==> src/rtl/pin_driver.sv <==
// Pin output stage: static levels, polarity, step-pulse generators and latched shutdown, configured over Wishbone.
// Optional per-channel step counters at addresses 8+k are enabled by defining PIN_DRIVER_STEP_COUNT_EN.
module pin_driver #(
    parameter int NUM_PINS = 8,
    parameter int NUM_STEP = 2,
    parameter int PW_W     = 8
) (
    input  logic                clk,
    input  logic                rst,
    input  logic [NUM_STEP-1:0] step_pulse,
    input  logic                pin_shutdown,
    output logic [NUM_PINS-1:0] pins_out,
    input  logic                wb_stb_i,
    input  logic                wb_cyc_i,
    input  logic                wb_we_i,
    input  logic [3:0]          wb_adr_i,
    input  logic [31:0]         wb_dat_i,
    output logic [31:0]         wb_dat_o,
    output logic                wb_ack_o
);

    typedef enum logic [1:0] {
        ST_IDLE = 2'd0,
        ST_HIGH = 2'd1,
        ST_LOW  = 2'd2
    } step_state_e;

    localparam logic [PW_W-1:0] PW_ONE = PW_W'(1);

    logic [NUM_PINS-1:0] polarity_q, polarity_d;
    logic [NUM_PINS-1:0] static_q, static_d;
    logic [NUM_PINS-1:0] safe_q, safe_d;
    logic [NUM_PINS-1:0] pins_q, pins_d;
    logic [NUM_PINS-1:0] raw;
    logic [PW_W-1:0]     pw_q, pw_d;
    logic [PW_W-1:0]     reload;
    logic                shutdown_q, shutdown_d;
    logic [NUM_STEP-1:0] overflow_q, overflow_d;
    logic [NUM_STEP-1:0] pending_q, pending_d;
    logic [NUM_STEP-1:0] step_out, busy, enter_high;
    step_state_e         state_q [NUM_STEP];
    step_state_e         state_d [NUM_STEP];
    logic [PW_W-1:0]     cnt_q [NUM_STEP];
    logic [PW_W-1:0]     cnt_d [NUM_STEP];
    logic                ack_q, ack_d;
    logic [31:0]         dat_q, dat_d;
    logic                req, wr_en, stat_wr;
    logic                unused_wb_dat;
`ifdef PIN_DRIVER_STEP_COUNT_EN
    logic [31:0]         scnt_q [NUM_STEP];
    logic [31:0]         scnt_d [NUM_STEP];
`endif

    assign unused_wb_dat = ^wb_dat_i;

    always_comb begin : bus_decode
        req     = wb_stb_i & wb_cyc_i & ~ack_q;
        wr_en   = req & wb_we_i;
        stat_wr = wr_en && (wb_adr_i == 4'd3);
    end

    always_comb begin : reg_next
        polarity_d = polarity_q;
        static_d   = static_q;
        pw_d       = pw_q;
        safe_d     = safe_q;
        if (wr_en) begin
            case (wb_adr_i)
                4'd0:    polarity_d = wb_dat_i[NUM_PINS-1:0];
                4'd1:    static_d   = wb_dat_i[NUM_PINS-1:0];
                4'd2:    pw_d       = wb_dat_i[PW_W-1:0];
                4'd4:    safe_d     = wb_dat_i[NUM_PINS-1:0];
                default: ;
            endcase
        end
        // A new shutdown request outranks a simultaneous clear.
        shutdown_d = pin_shutdown | (shutdown_q & ~(stat_wr & wb_dat_i[0]));
    end

    always_comb begin : read_next
        ack_d = req;
        dat_d = '0;
        if (req) begin
            case (wb_adr_i)
                4'd0: dat_d[NUM_PINS-1:0] = polarity_q;
                4'd1: dat_d[NUM_PINS-1:0] = static_q;
                4'd2: dat_d[PW_W-1:0]     = pw_q;
                4'd3: begin
                    dat_d[0]             = shutdown_q;
                    dat_d[8 +: NUM_STEP]  = overflow_q;
                    dat_d[16 +: NUM_STEP] = busy;
                end
                4'd4: dat_d[NUM_PINS-1:0] = safe_q;
                default: ;
            endcase
`ifdef PIN_DRIVER_STEP_COUNT_EN
            for (int unsigned k = 0; k < NUM_STEP; k++) begin
                if (wb_adr_i == 4'(8 + k)) dat_d = scnt_q[k];
            end
`endif
        end
    end

    always_comb begin : step_outputs
        for (int unsigned k = 0; k < NUM_STEP; k++) begin
            step_out[k] = (state_q[k] == ST_HIGH);
            busy[k]     = (state_q[k] != ST_IDLE);
        end
    end

    always_comb begin : step_next
        reload = (pw_q == '0) ? '0 : pw_q - PW_ONE;
        for (int unsigned k = 0; k < NUM_STEP; k++) begin
            state_d[k]    = state_q[k];
            cnt_d[k]      = cnt_q[k];
            pending_d[k]  = pending_q[k];
            overflow_d[k] = overflow_q[k] & ~(stat_wr & wb_dat_i[8 + k]);
            enter_high[k] = 1'b0;
            if (shutdown_d) begin
                state_d[k]   = ST_IDLE;
                cnt_d[k]     = '0;
                pending_d[k] = 1'b0;
            end else begin
                case (state_q[k])
                    ST_IDLE: begin
                        if (step_pulse[k]) begin
                            state_d[k]    = ST_HIGH;
                            cnt_d[k]      = reload;
                            enter_high[k] = 1'b1;
                        end
                    end
                    ST_HIGH: begin
                        if (cnt_q[k] == '0) begin
                            state_d[k] = ST_LOW;
                            cnt_d[k]   = reload;
                        end else begin
                            cnt_d[k] = cnt_q[k] - PW_ONE;
                        end
                        if (step_pulse[k]) begin
                            if (pending_q[k]) overflow_d[k] = 1'b1;
                            else              pending_d[k]  = 1'b1;
                        end
                    end
                    ST_LOW: begin
                        if (cnt_q[k] == '0) begin
                            // A step arriving as the gap ends is served directly; with a pending
                            // step it becomes the new pending one.
                            if (pending_q[k] | step_pulse[k]) begin
                                state_d[k]    = ST_HIGH;
                                cnt_d[k]      = reload;
                                enter_high[k] = 1'b1;
                                pending_d[k]  = pending_q[k] & step_pulse[k];
                            end else begin
                                state_d[k] = ST_IDLE;
                            end
                        end else begin
                            cnt_d[k] = cnt_q[k] - PW_ONE;
                            if (step_pulse[k]) begin
                                if (pending_q[k]) overflow_d[k] = 1'b1;
                                else              pending_d[k]  = 1'b1;
                            end
                        end
                    end
                    default: state_d[k] = ST_IDLE;
                endcase
            end
        end
    end

`ifdef PIN_DRIVER_STEP_COUNT_EN
    always_comb begin : count_next
        for (int unsigned k = 0; k < NUM_STEP; k++) begin
            scnt_d[k] = scnt_q[k] + {31'b0, enter_high[k]};
            if (wr_en && (wb_adr_i == 4'(8 + k))) scnt_d[k] = wb_dat_i;
        end
    end
`endif

    always_comb begin : pins_next
        raw = static_q;
        for (int unsigned k = 0; k < NUM_STEP; k++) begin
            raw[k] = static_q[k] | step_out[k];
        end
        pins_d = shutdown_d ? safe_q : (raw ^ polarity_q);
    end

    always_ff @(posedge clk) begin
        if (rst) begin
            polarity_q <= '0;
            static_q   <= '0;
            safe_q     <= '0;
            pw_q       <= '0;
            shutdown_q <= 1'b0;
            overflow_q <= '0;
            pending_q  <= '0;
            pins_q     <= '0;
            ack_q      <= 1'b0;
            dat_q      <= '0;
            for (int unsigned k = 0; k < NUM_STEP; k++) begin
                state_q[k] <= ST_IDLE;
                cnt_q[k]   <= '0;
`ifdef PIN_DRIVER_STEP_COUNT_EN
                scnt_q[k]  <= '0;
`endif
            end
        end else begin
            polarity_q <= polarity_d;
            static_q   <= static_d;
            safe_q     <= safe_d;
            pw_q       <= pw_d;
            shutdown_q <= shutdown_d;
            overflow_q <= overflow_d;
            pending_q  <= pending_d;
            pins_q     <= pins_d;
            ack_q      <= ack_d;
            dat_q      <= dat_d;
            for (int unsigned k = 0; k < NUM_STEP; k++) begin
                state_q[k] <= state_d[k];
                cnt_q[k]   <= cnt_d[k];
`ifdef PIN_DRIVER_STEP_COUNT_EN
                scnt_q[k]  <= scnt_d[k];
`endif
            end
        end
    end

    assign pins_out = pins_q;
    assign wb_dat_o = dat_q;
    assign wb_ack_o = ack_q;

endmodule

==> config.mk <==
export PLATFORM = asap7
export DESIGN_NAME = pin_driver
export DESIGN_NICKNAME = d
export VERILOG_FILES = /design/src/rtl/pin_driver.sv
export SDC_FILE = /design/constraint.sdc
export NUM_CORES = 1
export LEC_CHECK = 0
export BUFFER_PORTS_ARGS = -buffer_cell BUFx3_ASAP7_75t_R
export CAP_MARGIN = 40
export CELL_PAD_IN_SITES_DETAIL_PLACEMENT = 0
export CELL_PAD_IN_SITES_GLOBAL_PLACEMENT = 1
export CORE_ASPECT_RATIO = 0.7
export CORE_MARGIN = 1
export CORE_UTILIZATION = 48
export CORNER = TC
export CTS_BUF_LIST = BUFx16f_ASAP7_75t_R
export DETAILED_ROUTE_END_ITERATION = 10
export GPL_ROUTABILITY_DRIVEN = 0
export HOLD_SLACK_MARGIN = 6.0
export PLACE_DENSITY_LB_ADDON = 0.1
export SYNTH_ARGS = -nofsm -noshare
export SYNTH_HDL_FRONTEND = slang
export SYNTH_SLANG_ARGS = --single-unit
export TNS_END_PERCENT = 30
==> constraint.sdc <==
# times in ps, capacitances in fF
create_clock -name clk -period 440 [get_ports clk]
set_input_delay 132 -clock clk [delete_from_list [all_inputs] [get_ports clk]]
set_output_delay 132 -clock clk [all_outputs]
set_load 5 [all_outputs]
# ---- Yosys cells after proc, flatten, opt, wreduce, memory -nomap -nowiden
# Memory sizes are Yosys's and may differ from the RTL's.
# Cells that the tools add are included.
dict set report totals {
  ram_bits 20
  inputBits 44
  n_memories 2
  word_cells 128
  latchBits 0
  mem_bits_ro 0
  output_inout_bits 41
  ff_bits 78
}
# memory depth width read_ports rd_clocked_by_memory_dff wr line
set memory_table {}
lappend memory_table {cnt_q 2 8 2 0 2 43} ;# logic [PW_W-1:0] cnt_q [NUM_STEP];
lappend memory_table {state_q 2 2 2 0 2 41} ;# step_state_e state_q [NUM_STEP];
dict set report op_classes {
  n_lt_le_gt_ge 0
  eq_ne 10
  add_sub_neg 3
  n_shift 0
  reduce_logical 20
  muxes 53
  div_mod_pow 0
  bitwise 27
  mul 0
}
# operator n
set ops {}
lappend ops {{$mux 8} 14}
lappend ops {{$pmux 8 s3} 2}
lappend ops {{$pmux 7 s4} 1}
lappend ops {{$logic_not 8->1} 3}
lappend ops {{$sub 8x1->8 const B} 3}
lappend ops {{$mux 2} 10}
lappend ops {{$mux 1} 19}
lappend ops {{$pmux 2 s3} 2}
lappend ops {{$reduce_and 2->1} 6}
lappend ops {{$and 1x1->1} 11}
lappend ops {{$or 1x1->1} 9}
lappend ops {{$eq 4x2->1 const B} 2}
lappend ops {{$pmux 1 s2} 4}
lappend ops {{$reduce_bool 2->1} 4}
lappend ops {{$xor 8x8->8} 1}
lappend ops {{$ne 3x3->1 const B} 2}
lappend ops {{$not 1->1} 6}
lappend ops {{$pmux 1 s5} 1}
lappend ops {{$eq 2x1->1 const B} 2}
lappend ops {{$eq 2x2->1 const B} 2}
lappend ops {{$eq 4x1->1 const B} 1}
lappend ops {{$eq 4x3->1 const B} 1}
lappend ops {{$logic_not 2->1} 2}
lappend ops {{$logic_not 4->1} 1}
lappend ops {{other kinds (3)} 4}

# ---- Logic depth before layout (Yosys ltp)
# Gate-level depths: netlist (run 1).
dict set report logic_depth {
  depth_word 12
  ltp_mapped 9
  depth_no_buf 5
}

# ---- Least setup slack after synthesis (run 1)
# Ideal clock, no wire load.
dict set report synth_path {
  kind {input to register}
  start {in wb_adr_i[1]}
  end {reg pw_q[5]}
  arrival_time_ps 317.8
  path_stages 9
  setup_ps 20.1
  required_ps 419.9
  n_path_buf 4
  slack_ps 102.1
  cell_sequence {BUFx6f > INVx3 > OR4x1 > BUFx6f > OR2x2 > BUFx6f > BUFx12f > NAND2x1 > OA211x2}
}
dict set report synth_via {
  elab_chain_len 2
}
# item line
set synth_lines {}
lappend synth_lines {{start, declared} 16} ;# input logic [3:0] wb_adr_i,
lappend synth_lines {{$eq 4x2->1} 68} ;# case (wb_adr_i)
lappend synth_lines {{$reduce_and 2->1 (no line)} --}
lappend synth_lines {{end signal, assigned} 210} ;# pw_q <= pw_d;
lappend synth_lines {{end, declared} 35} ;# logic [PW_W-1:0] pw_q, pw_d;
# No other way between the ends.
# A chain may end at the register's enable or synchronous reset.

==> results of run 1 <==
[per-layer routing]
| layer | part of all wire [%] | GRT usage, % |
|---|---|---|
| M3 | 41 | 13.5 |
| M4 | 9.2 | 2.90 |
| M7 | 0 | 0 |
| M6 | 0 | 0 |
| M2 | 47 | 21.8 |
| M5 | 1.9 | 1.70 |
[report_power, final]
group | total, mW | internal (mW) | leakage, nW | switching, mW
Sequential | 0.217 | 0.215 | 17.1 | 0.00245
Clock | 0.273 | 0.176 | 6.11 | 0.0969
Combinational | 0.0451 | 0.0170 | 44.5 | 0.0280
Total | 0.536 | 0.408 | 67.7 | 0.127
[worst max-delay path: cells and delay by family]
| family | cells | cell delay [ps] |
|---|---|---|
| compound gates | 2 | 77 |
| simple gates | 3 | 123 |
| buf+inv | 1 | 14 |
[sequential cells by signal, summed over array words and instances, names as in the netlist]
register    count
safe_q          8
shutdown_q      1
overflow_q      2
wb_dat_o       12
wb_ack_o        1
pins_out        8
polarity_q      8
state_q         4
pending_q       2
cnt_q          16
pw_q            8
static_q        8
[how the worst min path moves through the flow]
stage               from     endpoint  cells past startpoint
6_report       safe_q[1]  pins_out[1]                      1
5_1_grt        safe_q[1]  pins_out[1]                      1
4_1_cts        safe_q[6]  pins_out[6]                      1
3_5_place_dp   safe_q[6]  pins_out[6]                      1
3_3_place_gp   safe_q[4]  pins_out[4]                      1
2_1_floorplan  safe_q[2]  pins_out[2]                      1
[cell type report]
cell class                      instances  area (um2)
Clock buffer                           11        3.53
Clock inverter                          5       0.423
Fill cell                             651        56.3
Inverter                               48        2.14
Multi-Input combinational cell        293        31.9
Sequential cell                        78        22.7
Tap cell                               68        1.98
Tie cell                               20       0.875
Timing Repair Buffer                   46        4.02
[cells in the mapped netlist, drive strengths merged (9+ instances only)]
library cell | instances | area, um2
NOR2 | 14 | 1.28
NAND2 | 46 | 4.08
INV | 48 | 2.14
OA211 | 37 | 4.32
AO21 | 28 | 2.46
AO32 | 9 | 1.06
AND2 | 21 | 1.84
DFFHQN | 78 | 22.7
AND3 | 14 | 1.22
XNOR2 | 11 | 1.76
AND4 | 12 | 1.28
OR2 | 10 | 0.933
OAI22 | 10 | 1.46
BUF | 48 | 4.67
OA21 | 26 | 2.65
AOI21 | 14 | 1.63
[logic make-up after synthesis]
family	Yosys count	share of synthesized area, %
AO/OA/AOI/OAI	142	26.3
AND/OR/NAND/NOR	137	21.9
buffers and inverters	96	11.1
flip-flops	78	37.0
XOR/XNOR	13	3.39
adder cells (fa/ha/maj)	1	0.213
other	1	0.0711
==> results.py, run 1 <==
metrics = {
    "status": {
        "status": "finished, final reports clean",
    },
    "floorplanning": {
        "fp.coreArea_um2": 124,
        "die_w_um": 15.5,
        "floorplan.initialDensity_pct": 49.6,
        "rows": 34,
        "chipHeight_um": 11.5,
        "pin_count": 85,
        "die-area_um2": 178,
    },
    "clocking": {
        "ctsResizeCount": 0,
        "cts_setup_buffers": 0,
        "cts-root-buf": "BUFx16f",
        "cts_tree": "built",
        "clk-insertion-delay-late_ps": 48,
        "ctsLongestPathBuffers": 2,
        "cts_max_level": 3,
        "clock-sinks": 78,
        "clkTransAtPathRegs_ps": 12,
        "hold_buffers": 0,
        "cts_buffers": 9,
    },
    "min_path": {
        "hold_path.class": "flip-flop to flip-flop",
    },
    "timing": {
        "tns_ps": 0,
        "worst_slew_pin_slew_ps": 146,
        "fin_crit_ps": 323,
        "hold_ws_ps": 56.6,
        "grt_setup_unrepaired": "no",
        "finalCritPeriodShare_pct": 73.4,
        "setup_violations": 0,
        "worst_slack_ps": 117,
        "max_slew_margin_pct": 54.3,
        "slew_viol_final": 0,
        "max_freq_mhz": 3100,
        "finalHoldViolCount": 0,
        "fin_skew_ps": 3.74,
    },
    "worst_setup_path": {
        "reg2reg_depth": 5,
        "critPathLaunch": "wb_we_i",
        "path_class": "input pin to flip-flop",
        "cp_slowest_cell": "OA21x2",
        "cp-start-kind": "input pin",
        "r2r_end": "cnt_q[0][5]",
        "cp-end-kind": "flip-flop",
        "crit_path_cell_trace": "BUFx3, AND4x2, AND5x2, OA21x2, AND2x2, AO32x2",
        "slowest_delay_ps": 50,
        "ff2ff_setup_slack_ps": 135,
        "worstPathArrival_ps": 355,
        "cp_data_required_time_ps": 473,
        "r2r_start": "cnt_q[0][0]",
        "path_max_fanout": 20,
        "crit_path_end": "cnt_q[0][5]",
    },
    "route": {
        "wl_per_cell_um": 2.09,
        "m2Wirelength_um": 560,
        "routed_wl_mm": 1.19,
        "m4WireLength_um": 109,
        "ant_nets": 0,
        "viasPerCell": 7.47,
        "first_iter_violations": 126,
        "drtPass1Iterations": 2,
        "wl_m3_um": 493,
        "num_vias": 4249,
        "drc": 0,
    },
    "layout": {
        "syn_to_final_growth_pct": 9.96,
        "final_cell_mix": "78 x DFFHQNx1, 46 x INVx1, 46 x BUFx3, 45 x NAND2x1, 37 x OA211x2",
        "antenna_cells": 0,
        "fin_nets": 540,
        "drive_above_1_share_pct": 38.7,
        "final_common_cell": "DFFHQNx1",
        "fin_cells": 569,
        "design_area_um2": 67.6,
        "final_util_pct": 54.6,
    },
    "synthesis": {
        "synth-seq-area-share_pct": 37.0,
        "synth_area_um2": 61.5,
        "synth_warnings": 1,
        "syn_inst": 468,
        "ys_seq_elements": 78,
        "avgSynthCellArea_um2": 0.131,
        "async_reset_ff_share_pct": 0,
        "synth_ff_type": "DFFHQNx1",
        "synthDistinctLibCells": 42,
    },
    "place": {
        "place_ws_ps": 67.3,
        "place_inst": 553,
        "placed_area_um2": 63.7,
        "portBuffers": 42,
        "hpwl_um": 839,
    },
    "power": {
        "powerDensity_nw_per_um2": 7920,
        "peakVddDrop_mv": 3.33,
        "leakagePower_nw": 67.7,
        "total_power_uw": 536,
    },
    "global_routing": {
        "grt_max_degree": 33,
        "overflow": 0,
        "grt_usage_pct": 8.10,
        "grt_pass1_vias": 3710,
        "grt_pass1_wl_mm": 1.85,
    },
    "job": {
        "max_cap_violations": 0,
    },
}
Note: power is estimated with default switching activity, not from simulation.
==> run 2: changes to the inputs <==
- CORE_UTILIZATION: 48 -> 40
- clock period: 440 -> 270 ps (I/O delays scaled with it)
==> run 2 against run 1 <==
Against the previous run:
- cell area up 6.7%
- critical path depth down 1
- global-route usage down 0.52 points
- setup slack worse by 110 ps
- clock-buffer cell count down 2
- sequential share of layout area down 2.1 points
- worst hold slack better by 0.72 ps
==> results.py, run 2 (synthesis results as in run 1) <==
metrics = {
    "status": {
        "status": "finished, final reports clean",
    },
    "floorplanning": {
        "floorplan.initialDensity_pct": 40.6,
        "rows": 38,
        "die-area_um2": 208,
        "chipHeight_um": 12.4,
        "die_w_um": 16.8,
        "pin_count": 85,
        "fp.coreArea_um2": 151,
    },
    "global_routing": {
        "grt_pass1_wl_mm": 1.98,
        "grt_pass1_vias": 3946,
        "overflow": 0,
        "grt_max_degree": 36,
        "grt_usage_pct": 7.58,
    },
    "timing": {
        "finalCritPeriodShare_pct": 96.9,
        "finalHoldViolCount": 0,
        "max_freq_mhz": 3820,
        "hold_ws_ps": 57.3,
        "grt_setup_unrepaired": "no",
        "fin_skew_ps": 3.67,
        "worst_slew_pin_slew_ps": 85.5,
        "max_slew_margin_pct": 73.3,
        "fin_crit_ps": 262,
        "setup_violations": 0,
        "slew_viol_final": 0,
    },
    "clocking": {
        "hold_buffers": 0,
        "cts_tree": "built",
        "clk-insertion-delay-late_ps": 49,
        "ctsLongestPathBuffers": 2,
        "cts_max_level": 3,
        "cts_setup_buffers": 0,
        "cts-root-buf": "BUFx16f",
        "cts_buffers": 9,
        "clock-sinks": 78,
        "clkTransAtPathRegs_ps": 11,
    },
    "route": {
        "drtPass1Iterations": 4,
        "drc": 0,
        "ant_nets": 0,
        "wl_per_cell_um": 2.03,
        "num_vias": 4355,
        "first_iter_violations": 116,
        "routed_wl_mm": 1.27,
        "viasPerCell": 6.95,
    },
    "layout": {
        "fin_cells": 627,
        "antenna_cells": 0,
        "fin_nets": 591,
        "largest_reg_flops": 16,
        "top_register": "cnt_q",
        "final_common_cell": "BUFx3",
        "final_util_pct": 47.7,
        "final_cell_mix": "89 x BUFx3, 77 x DFFHQNx1, 47 x INVx1, 45 x NAND2x1, 37 x OA211x2",
        "design_area_um2": 72.1,
        "drive_above_1_share_pct": 44.5,
        "final.fill_count": 786,
        "syn_to_final_growth_pct": 17.3,
    },
    "min_path": {
        "hold_path.class": "flip-flop to flip-flop",
    },
    "power": {
        "leakagePower_nw": 76.9,
        "p_comb_share_pct": 10.4,
        "powerDensity_nw_per_um2": 11400,
        "switching_power_uw": 199,
        "intPower_uw": 621,
        "seq_power_share_pct": 43.1,
        "p_sw_share_pct": 24.3,
        "total_power_uw": 820,
        "p_clk_share_pct": 46.5,
        "peakVddDrop_mv": 4.34,
    },
    "worst_setup_path": {
        "cp-start-kind": "flip-flop",
        "crit_top_cell": "OA21x2",
        "cp_data_required_time_ps": 305,
        "slowest_delay_ps": 77,
        "path_class": "flip-flop to flip-flop",
        "path_max_fanout": 12,
        "cp-end-kind": "flip-flop",
        "ff2ff_setup_slack_ps": 8,
        "worstPathArrival_ps": 297,
        "crit_path_cell_trace": "NAND2x1, OA21x2, OA21x2, AND4x1, OA21x2",
        "cp_slowest_cell": "DFFHQNx2",
    },
    "job": {
        "max_cap_violations": 0,
    },
    "place": {
        "hpwl_um": 955,
        "portBuffers": 42,
        "placed_area_um2": 68.8,
        "place_inst": 612,
    },
}
run 2: changes by cell type in the layout (fill, tap and decap cells not counted):
cell,before,now
INVx3,3,4
INVx5,1,0
INVx6,1,0
DFFHQNx1,78,77
BUFx3,46,89
INVx2,2,3
DFFHQNx2,0,1
AND4x1,8,7
BUFx16f,11,9
INVx1,46,47
BUFx6f,0,8
AND4x2,4,5
run 2: power by group through the flow:
stage / clock network [mW] / registers (mW) / logic (mW)
2_1_floorplan: 0 / 0.361 / 0.0663
3_3_place_gp: 0 / 0.362 / 0.0845
3_5_place_dp: 0 / 0.362 / 0.0849
4_1_cts: 0.388 / 0.353 / 0.0852
5_1_grt: 0.398 / 0.353 / 0.0893
6_report: 0.382 / 0.353 / 0.0852
run 2: worst paths after layout:
kind	from	end	cells past startpoint
max	state_q[0][1]	cnt_q[0][0]	5
min	safe_q[1]	pins_out[1]	1
max reg2reg	state_q[0][1]	cnt_q[0][0]	5
min reg2reg	safe_q[1]	pins_out[1]	1
run 2: critical path: cells and delay by family, from the launching register on:
family	cells	cell delay [ps]
DFF	1	77
AOI/OAI and AO/OA	3	98
and+or+nand+nor	2	69
run 2: per-layer routing:
metal | global-route usage, % | routed length, um | up-vias
M4 | 3.14 | 101 | 34
M5 | 1.59 | 26 | 0
M3 | 13.0 | 534 | 196
M6 | 0 | 0 | 0
M1 | - | - | 1751
M7 | 0 | 0 | -
M2 | 19.5 | 610 | 2374
run 2: cell type report:
class / instances / area [um2] / area share (%)
multi-input cells: 293 / 31.9 / 44.2
well taps: 76 / 2.22 / 3.07
flip-flops and latches: 78 / 22.8 / 31.6
clock buffers: 9 / 2.89 / 4.00
inverters: 48 / 2.14 / 2.97
repair buffers: 97 / 8.95 / 12.4
clock inverters: 6 / 0.379 / 0.526
tie cells: 20 / 0.875 / 1.21
run 2: through the flow:
stage	setup slack (ps)	TNS, ps
finish	8.33	0
global route	1.32	0
CTS	4.31	0
detailed placement	-24.0	-504
global placement	-23.3	-488
floorplan	-14.4	-140
run 2: repair_timing:
item,CTS,global route
endpoints found under the hold margin,0,0
setup endpoints to repair,0,3
resized for setup,0,2
==> run 3: changes to the inputs <==
- RECOVER_POWER: default -> 50
==> run 3 against run 2 <==
Against the previous run:
- clock power barely moved
- setup slack hardly changed
- global-route usage did not move
- clock skew about the same
- flip-flop and latch count is the same
- critical path depth unchanged
- clock-buffer cell count unchanged
- register-to-register slack about the same
- power is essentially flat
- die area is the same
- cell area fell by 0.59%
- sequential share of layout area rose by 0.19 points
- highest routed layer unchanged
==> results.py, run 3 (synthesis results as in run 1) <==
metrics = {
    "power": {
        "intPower_uw": 621,
        "powerDensity_nw_per_um2": 11400,
        "p_clk_share_pct": 46.6,
        "p_comb_share_pct": 10.3,
        "seq_power_share_pct": 43.1,
        "peakVddDrop_mv": 4.26,
        "p_sw_share_pct": 24.3,
        "leakagePower_nw": 75.1,
        "switching_power_uw": 199,
    },
    "place": {
        "portBuffers": 42,
        "hpwl_um": 955,
        "placed_area_um2": 68.8,
    },
    "layout": {
        "largest_reg_flops": 16,
        "final_common_cell": "DFFHQNx1",
        "final_cell_mix": "77 x DFFHQNx1, 65 x BUFx3, 47 x INVx1, 45 x NAND2x1, 37 x OA211x2",
        "fin_nets": 591,
        "multi_input_comb_area_um2": 31.9,
        "ff_latch_area_um2": 22.8,
        "antenna_cells": 0,
        "top_register": "cnt_q",
        "drive_above_1_share_pct": 44.5,
        "syn_to_final_growth_pct": 16.6,
        "design_area_um2": 71.7,
        "final.fill_count": 796,
    },
    "worst_setup_path": {
        "cp-start-kind": "flip-flop",
        "cp_data_required_time_ps": 305,
        "crit_path_cell_trace": "NAND2x1, OA21x2, OA21x2, AND4x1, OA21x2",
        "worst-path-buf-inv": 0,
        "cp_slowest_cell": "DFFHQNx2",
        "worstPathArrival_ps": 297,
        "cp-end-kind": "flip-flop",
        "crit_top_cell": "OA21x2",
        "path_max_fanout": 12,
        "ff2ff_setup_slack_ps": 8,
        "slowest_delay_ps": 77,
        "critPathTopFamily": "compound AO/OA/AOI/OAI gates",
        "path_class": "flip-flop to flip-flop",
    },
    "route": {
        "m2Wirelength_um": 610,
        "wl_per_cell_um": 2.03,
        "wl_m3_um": 531,
        "routed_wl_mm": 1.27,
        "m4WireLength_um": 103,
        "first_iter_violations": 114,
        "drtPass1Iterations": 4,
        "num_vias": 4347,
        "viasPerCell": 6.93,
        "ant_nets": 0,
        "drc": 0,
    },
    "job": {
        "max_cap_violations": 0,
    },
    "timing": {
        "slew_viol_final": 0,
        "setup_violations": 0,
        "fin_crit_ps": 262,
        "max_slew_margin_pct": 73.3,
        "finalHoldViolCount": 0,
        "finalCritPeriodShare_pct": 96.9,
        "max_freq_mhz": 3820,
        "grt_setup_unrepaired": "no",
        "worst_slew_pin_slew_ps": 85.6,
        "hold_ws_ps": 57.3,
        "fin_skew_ps": 3.70,
    },
    "floorplanning": {
        "chipHeight_um": 12.4,
        "pin_count": 85,
        "die_w_um": 16.8,
        "die-area_um2": 208,
        "rows": 38,
        "floorplan.initialDensity_pct": 40.6,
        "fp.coreArea_um2": 151,
    },
    "clocking": {
        "cts_tree": "built",
        "clkTransAtPathRegs_ps": 11,
        "cts_max_level": 3,
        "hold_buffers": 0,
        "cts-root-buf": "BUFx16f",
        "cts_setup_buffers": 0,
        "clk-insertion-delay-late_ps": 48,
        "ctsResizeCount": 0,
        "ctsLongestPathBuffers": 2,
        "cts_buffers": 9,
        "clock-sinks": 78,
    },
    "global_routing": {
        "grt_pass1_vias": 3946,
        "overflow": 0,
        "grt_usage_pct": 7.58,
        "grt_pass1_wl_mm": 1.98,
        "grt_max_degree": 36,
    },
    "status": {
        "status": "finished, final reports clean",
    },
    "min_path": {
        "hold_path.class": "flip-flop to flip-flop",
    },
}
==> run 3: worst paths after layout <==
| kind | startpoint | endpoint | cells after the start |
|---|---|---|---|
| max | state_q[0][1] | cnt_q[0][0] | 5 |
| min | safe_q[1] | pins_out[1] | 1 |
| max reg2reg | state_q[0][1] | cnt_q[0][0] | 5 |
| min reg2reg | safe_q[1] | pins_out[1] | 1 |
==> run 3: area by class of cell <==
class                      instances  share of cell area [%]
multi-input combinational        293                    44.5
tie                               20                    1.22
clock inverter                     6                   0.529
sequential                        78                    31.7
tap                               76                    3.09
timing repair buffer              97                    11.9
clock buffer                       9                    4.03
inverter                          48                    2.99
==> run 3: power by group through the flow <==
stage / Combinational, mW / Sequential, mW / Clock [mW]
global placement: 0.0845 / 0.362 / 0
finish: 0.0847 / 0.353 / 0.382
detailed placement: 0.0849 / 0.362 / 0
floorplan: 0.0663 / 0.361 / 0
CTS: 0.0852 / 0.353 / 0.388
global route: 0.0888 / 0.353 / 0.398
==> run 3: routing by layer <==
metal / up-vias / track usage, % / part of all wire (%)
M1: 1751 / - / -
M2: 2367 / 19.5 / 48
M3: 195 / 13.0 / 42
M4: 34 / 3.14 / 8.1
M5: 0 / 1.59 / 2.2
M6: 0 / 0 / 0
M7: - / 0 / 0
==> run 3: metrics by stage <==
stage	instances	setup slack, ps	power [mW]	setup TNS (ps)	utilization (%)
5_1_grt	627	1.32	0.840	0	47.4
3_3_place_gp	612	-23.3	0.446	-488	45.5
6_report	627	8.33	0.820	0	47.4
4_1_cts	627	4.31	0.827	0	47.7
3_5_place_dp	612	-24.0	0.446	-504	45.5
2_1_floorplan	487	-14.4	0.427	-140	-
